==> config.mk <==
export PLATFORM = ihp-sg13g2
export DESIGN_NAME = ternary_sampler
export DESIGN_NICKNAME = d
export VERILOG_FILES = /design/src/rtl/ntru_pkg.sv /design/src/rtl/mod3_u8.sv /design/src/rtl/ternary_sampler.sv
export SDC_FILE = /design/constraint.sdc
export NUM_CORES = 1
export LEC_CHECK = 0
export ABC_AREA = 1
export BUFFER_PORTS_ARGS = -buffer_cell sg13g2_buf_4
export CORE_MARGIN = 24
export CORE_UTILIZATION = 31
export CTS_BUF_LIST = sg13g2_buf_4 sg13g2_buf_8 sg13g2_buf_16
export DETAILED_ROUTE_END_ITERATION = 10
export PLACE_DENSITY_LB_ADDON = 0.25
export SLEW_MARGIN = 20
export SYNTH_ARGS = -nofsm -noshare
export SYNTH_HDL_FRONTEND = slang
export SYNTH_SLANG_ARGS = --single-unit
==> constraint.sdc <==
create_clock -name clk -period 2.05 [get_ports clk]
set_clock_uncertainty 0.15 [all_clocks]
set_input_delay 0.5125 -clock clk [delete_from_list [all_inputs] [get_ports clk]]
set_output_delay 0.5125 -clock clk [all_outputs]
set_load 0.1 [all_outputs]
==> src/rtl/ntru_pkg.sv <==
// Shared NTRU/HRSS constants, ternary encoding and sampler state type.
// Imported by the ternary sampler and its helpers.
package ntru_pkg;

  localparam int N      = 701;
  localparam int IDX_W  = 10;
  localparam int COIN_W = 16;

  localparam logic [1:0] TRIT_ZERO = 2'b00;
  localparam logic [1:0] TRIT_POS  = 2'b01;
  localparam logic [1:0] TRIT_NEG  = 2'b11;

  typedef enum logic [2:0] {
    S_IDLE,
    S_FETCH,
    S_EMIT,
    S_PAD,
    S_DONE
  } smp_state_t;

  function automatic logic [1:0] trit_enc(
    input logic [1:0] r
  );
    logic [1:0] t;
    t = TRIT_ZERO;
    unique case (r)
      2'd1:    t = TRIT_POS;
      2'd2:    t = TRIT_NEG;
      default: t = TRIT_ZERO;
    endcase
    return t;
  endfunction

endpackage

==> src/rtl/mod3_u8.sv <==
// Exact 8-bit mod-3 by base-4 digit-sum folding (4 = 1 mod 3).
// Ports: val (8-bit in), rem (0..2 out). Purely combinational.
module mod3_u8 (
  input  logic [7:0] val,
  output logic [1:0] rem
);

  logic [3:0] s1;
  logic [2:0] s2;
  logic [2:0] s3;

  assign s1 = {2'b00, val[7:6]}
            + {2'b00, val[5:4]}
            + {2'b00, val[3:2]}
            + {2'b00, val[1:0]};

  assign s2 = {1'b0, s1[3:2]}
            + {1'b0, s1[1:0]};

  assign s3 = {2'b00, s2[2]}
            + {1'b0, s2[1:0]};

  always_comb begin
    rem = 2'd0;
    unique case (s3)
      3'd1:    rem = 2'd1;
      3'd2:    rem = 2'd2;
      3'd4:    rem = 2'd1;
      default: rem = 2'd0;
    endcase
  end

endmodule

==> src/rtl/ternary_sampler.sv <==
// Turns 16-bit coin words into ternary coefficients, one per handshake.
// Ports: start/busy/done control, coin_* input stream, coef_* output stream.
module ternary_sampler #(
  parameter int N     = ntru_pkg::N,
  parameter int IDX_W = ntru_pkg::IDX_W
) (
  input  logic             clk,
  input  logic             rst,
  input  logic             start,
  input  logic             coin_valid,
  input  logic [15:0]      coin_data,
  output logic             coin_ready,
  output logic             coef_valid,
  output logic [1:0]       coef_data,
  output logic [IDX_W-1:0] coef_idx,
  output logic             coef_last,
  input  logic             coef_ready,
  output logic             busy,
  output logic             done
);

  import ntru_pkg::*;

  localparam logic [IDX_W-1:0] LAST = IDX_W'(N - 1);

  smp_state_t       state;
  smp_state_t       state_nx;
  logic [7:0]       hi_byte;
  logic             ptr;
  logic [IDX_W-1:0] idx;
  logic [IDX_W-1:0] idx_nx;
  logic [1:0]       trit_q;
  logic [7:0]       sel_byte;
  logic [1:0]       rem;

  assign idx_nx = idx + 1'b1;

  // One reducer: the low byte straight off the bus while fetching,
  // the buffered high byte otherwise.
  assign sel_byte = (state == S_FETCH) ? coin_data[7:0] : hi_byte;

  mod3_u8 u_mod3 (
    .val (sel_byte),
    .rem (rem)
  );

  always_comb begin
    state_nx   = state;
    coin_ready = 1'b0;
    coef_valid = 1'b0;
    coef_last  = 1'b0;
    busy       = 1'b1;
    done       = 1'b0;
    unique case (state)
      S_IDLE: begin
        busy = 1'b0;
        if (start) state_nx = S_FETCH;
      end
      S_FETCH: begin
        coin_ready = 1'b1;
        if (coin_valid) state_nx = S_EMIT;
      end
      S_EMIT: begin
        coef_valid = 1'b1;
        if (coef_ready) begin
          if (idx_nx == LAST) state_nx = S_PAD;
          else if (!ptr)      state_nx = S_EMIT;
          else                state_nx = S_FETCH;
        end
      end
      S_PAD: begin
        coef_valid = 1'b1;
        coef_last  = 1'b1;
        if (coef_ready) state_nx = S_DONE;
      end
      S_DONE: begin
        done     = 1'b1;
        state_nx = S_IDLE;
      end
      default: state_nx = S_IDLE;
    endcase
  end

  always_ff @(posedge clk) begin
    if (!rst) begin
      state   <= S_IDLE;
      hi_byte <= 8'h00;
      ptr     <= 1'b0;
      idx     <= '0;
      trit_q  <= TRIT_ZERO;
    end else begin
      state <= state_nx;
      unique case (state)
        S_IDLE: begin
          if (start) begin
            idx <= '0;
            ptr <= 1'b0;
          end
        end
        S_FETCH: begin
          if (coin_valid) begin
            hi_byte <= coin_data[15:8];
            ptr     <= 1'b0;
            trit_q  <= trit_enc(rem);
          end
        end
        S_EMIT: begin
          if (coef_ready) begin
            idx <= idx_nx;
            if (idx_nx == LAST) begin
              trit_q <= TRIT_ZERO;
            end else if (!ptr) begin
              ptr    <= 1'b1;
              trit_q <= trit_enc(rem);
            end
          end
        end
        default: ;
      endcase
    end
  end

  assign coef_data = trit_q;
  assign coef_idx  = idx;

endmodule

==> impl_metrics.toml <==
[outcome]
status = "completed"

[cts]
numCtsBuffers = 5
clockBufferDepth = 2
cts_hold_buf = 0
cts_tree = "done"
clock_latency_ps = 200
cts_root_buf = "buf_4"
clk_pin_slew_worst_paths_ps = 50
cts_sinks = 24
htree_num_levels = 2

[power_and_ir_drop]
p_leak_uw = 0.341
total_power_uw = 2600
vdd.ir_drop.worst_mv = 8.65
p_per_area_mw_per_mm2 = 649

[setup_path]
reg2reg_slack_ps = 20
crit_top_cell = "nand2_1"
required_ps = 1990
start_kind = "primary input"
cpPeakStageDelay_ps = 140
r2r-end = "coef_data[0]$_SDFFE_PN0P_"
worstPathCellList = "buf_4 > inv_1 > nand3_1 > nand2_2 > inv_1 > nand2_2 > nand3_1 > nand2_1 > nand2_2 > nand2_1 > nand2_2 > nand2_1 > nand2_1 > nand2_1 > nor2b_1 > a21oi_2 > nand2b_1 > o21ai_1 > nand2b_1 > nand2_1 > nor2b_1 > nor2b_1"
end_kind = "flip-flop"
crit_end = "coef_data[0]$_SDFFE_PN0P_"
rr_worst_depth = 19
path_class = "primary input to flip-flop"
critPathLaunch = "coin_data[5]"
crit_path_top_delay_cell = "nand3_1"
r2r_start = "state[2]$_SDFFE_PN0P_"
worst-path-max-fanout = 4
crit_arrival_ps = 1970

[sta]
slew_headroom = 0.872
drv_fanout = 0
min_period_ps = 2030
drv_slew = 0
rsz0062_at_grt = "true"
finalHoldViolCount = 0
fin_crit_sh = 0.991
setup_viol = 0
tightestPinTransition_ps = 321
fmax_mhz = 492

[global_routing]
grt_start_max_net_pins = 9
overflow = 0
grt_pass1_vias = 1677
grt_pass1_wl_mm = 9.69
grtUsageTotal = 0.0396
antenna_found_initial = 0

[logic_synthesis]
synthFlopType = "dfrbpq_1"
synth_compound_area_frac = 0.161
yosysMostFrequentCell = "nand2_1"
netlist_top_cells_count = "nand2_1, inv_1, a21oi_1"
synth-xor-area-share = 0.0437
syn_inst = 236
syn_area_mm2 = 0.00299
yosys.area.top_type = "dfrbpq_1"
ys_warn_count = 1
muxShareOfSynthArea = 0
yosys.area_share.simple = 0.319
synthTopCellsByArea = "dfrbpq_1, nand2_1, a21oi_1"
synth_comb_area_leader = "simple AND/OR/NAND/NOR gates"
ys_types = 26
synth_top_area_frac = 0.393
ys_ff_latch = 24
yosysSeqAreaShare = 0.393
syn_area_per_cell_um2 = 12.7

[die]
num_rows = 25
die_area_mm2 = 0.0214
start_util = 0.323
ios = 38
well_tap_count = 0
fp.dieH_um = 146
core-area_mm2 = 0.00925
die_w_um = 146

[placed_design]
globalplace.congestion = 0.490
place_area_mm2 = 0.00386
io_buffer_count = 37
hpwl_mm = 5.15

[drt]
detail_route.wl_per_cell_um = 18.6
ant_nets = 0
via_count = 1625
firstDrtPassIters = 4
drtIter0Drc = 93
drcViolationCount = 0
drt-total-wl_mm = 6.16
vias_per_cell = 4.91

[finish]
nets = 351
nFillCells = 607
multiInputGateArea_mm2 = 0.00158
seq_area_mm2 = 0.00118
final_cell_area_mm2 = 0.00401
diodes = 0
area_delta_synth_final_pct = 34.1
drive_above_1_share = 0.215

[flow_run]
cap_violations = 0

[worst_hold_path]
min_path_cells = 2
hold_path_class = "flip-flop to flip-flop"
[worst min path at each step]
stage / startpoint / endpoint / slack (ps)
5_1_grt: ptr$_SDFFE_PN0P_ / ptr$_SDFFE_PN0P_ / 170
3_3_place_gp: ptr$_SDFFE_PN0P_ / ptr$_SDFFE_PN0P_ / 130
2_1_floorplan: hi_byte[6]$_SDFFE_PN0P_ / hi_byte[6]$_SDFFE_PN0P_ / 120
6_report: ptr$_SDFFE_PN0P_ / ptr$_SDFFE_PN0P_ / 150
3_5_place_dp: ptr$_SDFFE_PN0P_ / ptr$_SDFFE_PN0P_ / 140
4_1_cts: ptr$_SDFFE_PN0P_ / ptr$_SDFFE_PN0P_ / 150
[layer usage]
| metal | share of wire | up-vias | global-route usage | routed length (um) |
|---|---|---|---|---|
| Metal3 | 0.41 | 2 | 0.0614 | 2560 |
| Metal5 | 0 | - | 0 | 0 |
| Metal4 | 0.0024 | 0 | 0 | 15 |
| Metal1 | - | 952 | - | - |
| Metal2 | 0.58 | 671 | 0.101 | 3590 |
[stage by stage]
step                utilization  worst slack [ps]  std cells  hold WS [ps]  setup TNS, ps
finish                    0.433              18.8        331           146              0
global route              0.433              -161        331           168           -293
CTS                       0.427              23.6        326           152              0
detailed placement        0.417              -170        318           139           -313
global placement          0.417              -102        318           133           -192
floorplan                     -              -260        259           116           -444
[kinds of logic after synthesis]
logic type / after synthesis
flip-flops: 24
AND/OR/NAND/NOR: 111
AO/OA/AOI/OAI: 50
buffers and inverters: 41
other: 1
XOR/XNOR: 9
[timing repair]
| item | in CTS | in global routing |
|---|---|---|
| setup buffers | 0 | 5 |
| gates resized for setup | 0 | 6 |
| setup endpoints to repair | 0 | 3 |
[final cells by class]
class                           instances  share of cell area
Clock inverter                          3             0.00407
Timing Repair Buffer                   68               0.193
Tie cell                               24              0.0435
Inverter                               37              0.0516
Clock buffer                            5              0.0181
Multi-Input combinational cell        170               0.395
Sequential cell                        24               0.294
[cell usage in the layout (no fill, tap or decap), types with 3 or more instances in the layout]
cell / n
a22oi_1: 4
buf_4: 43
o21ai_1: 17
a21oi_1: 25
nor2b_1: 5
buf_2: 3
xnor2_1: 7
nand2_1: 36
dfrbpq_1: 22
nand4_1: 3
nor3_1: 7
buf_1: 27
nand3_1: 13
tiehi: 24
nor2_1: 20
nand2_2: 15
nor2_2: 3
inv_1: 39
nand2b_1: 3
[report_power, final]
| part | switching [uW] | internal, uW | total (uW) |
|---|---|---|---|
| Sequential | 36.6 | 752 | 789 |
| Combinational | 975 | 627 | 1600 |
| Clock | 114 | 94.7 | 209 |
| Total | 1130 | 1470 | 2600 |
[state kept, by name (all words and copies together), names as in the netlist]
| register | flops |
|---|---|
| coef_idx | 10 |
| ptr | 1 |
| hi_byte | 8 |
| coef_data | 2 |
| state | 3 |
[critical path, delay by kind of cell]
family	cells	cell delay, ps
AO/OA/AOI/OAI	2	150
buffers and inverters	3	130
AND/OR/NAND/NOR	17	1180
No activity file was read; power rests on OpenSTA's default activity.
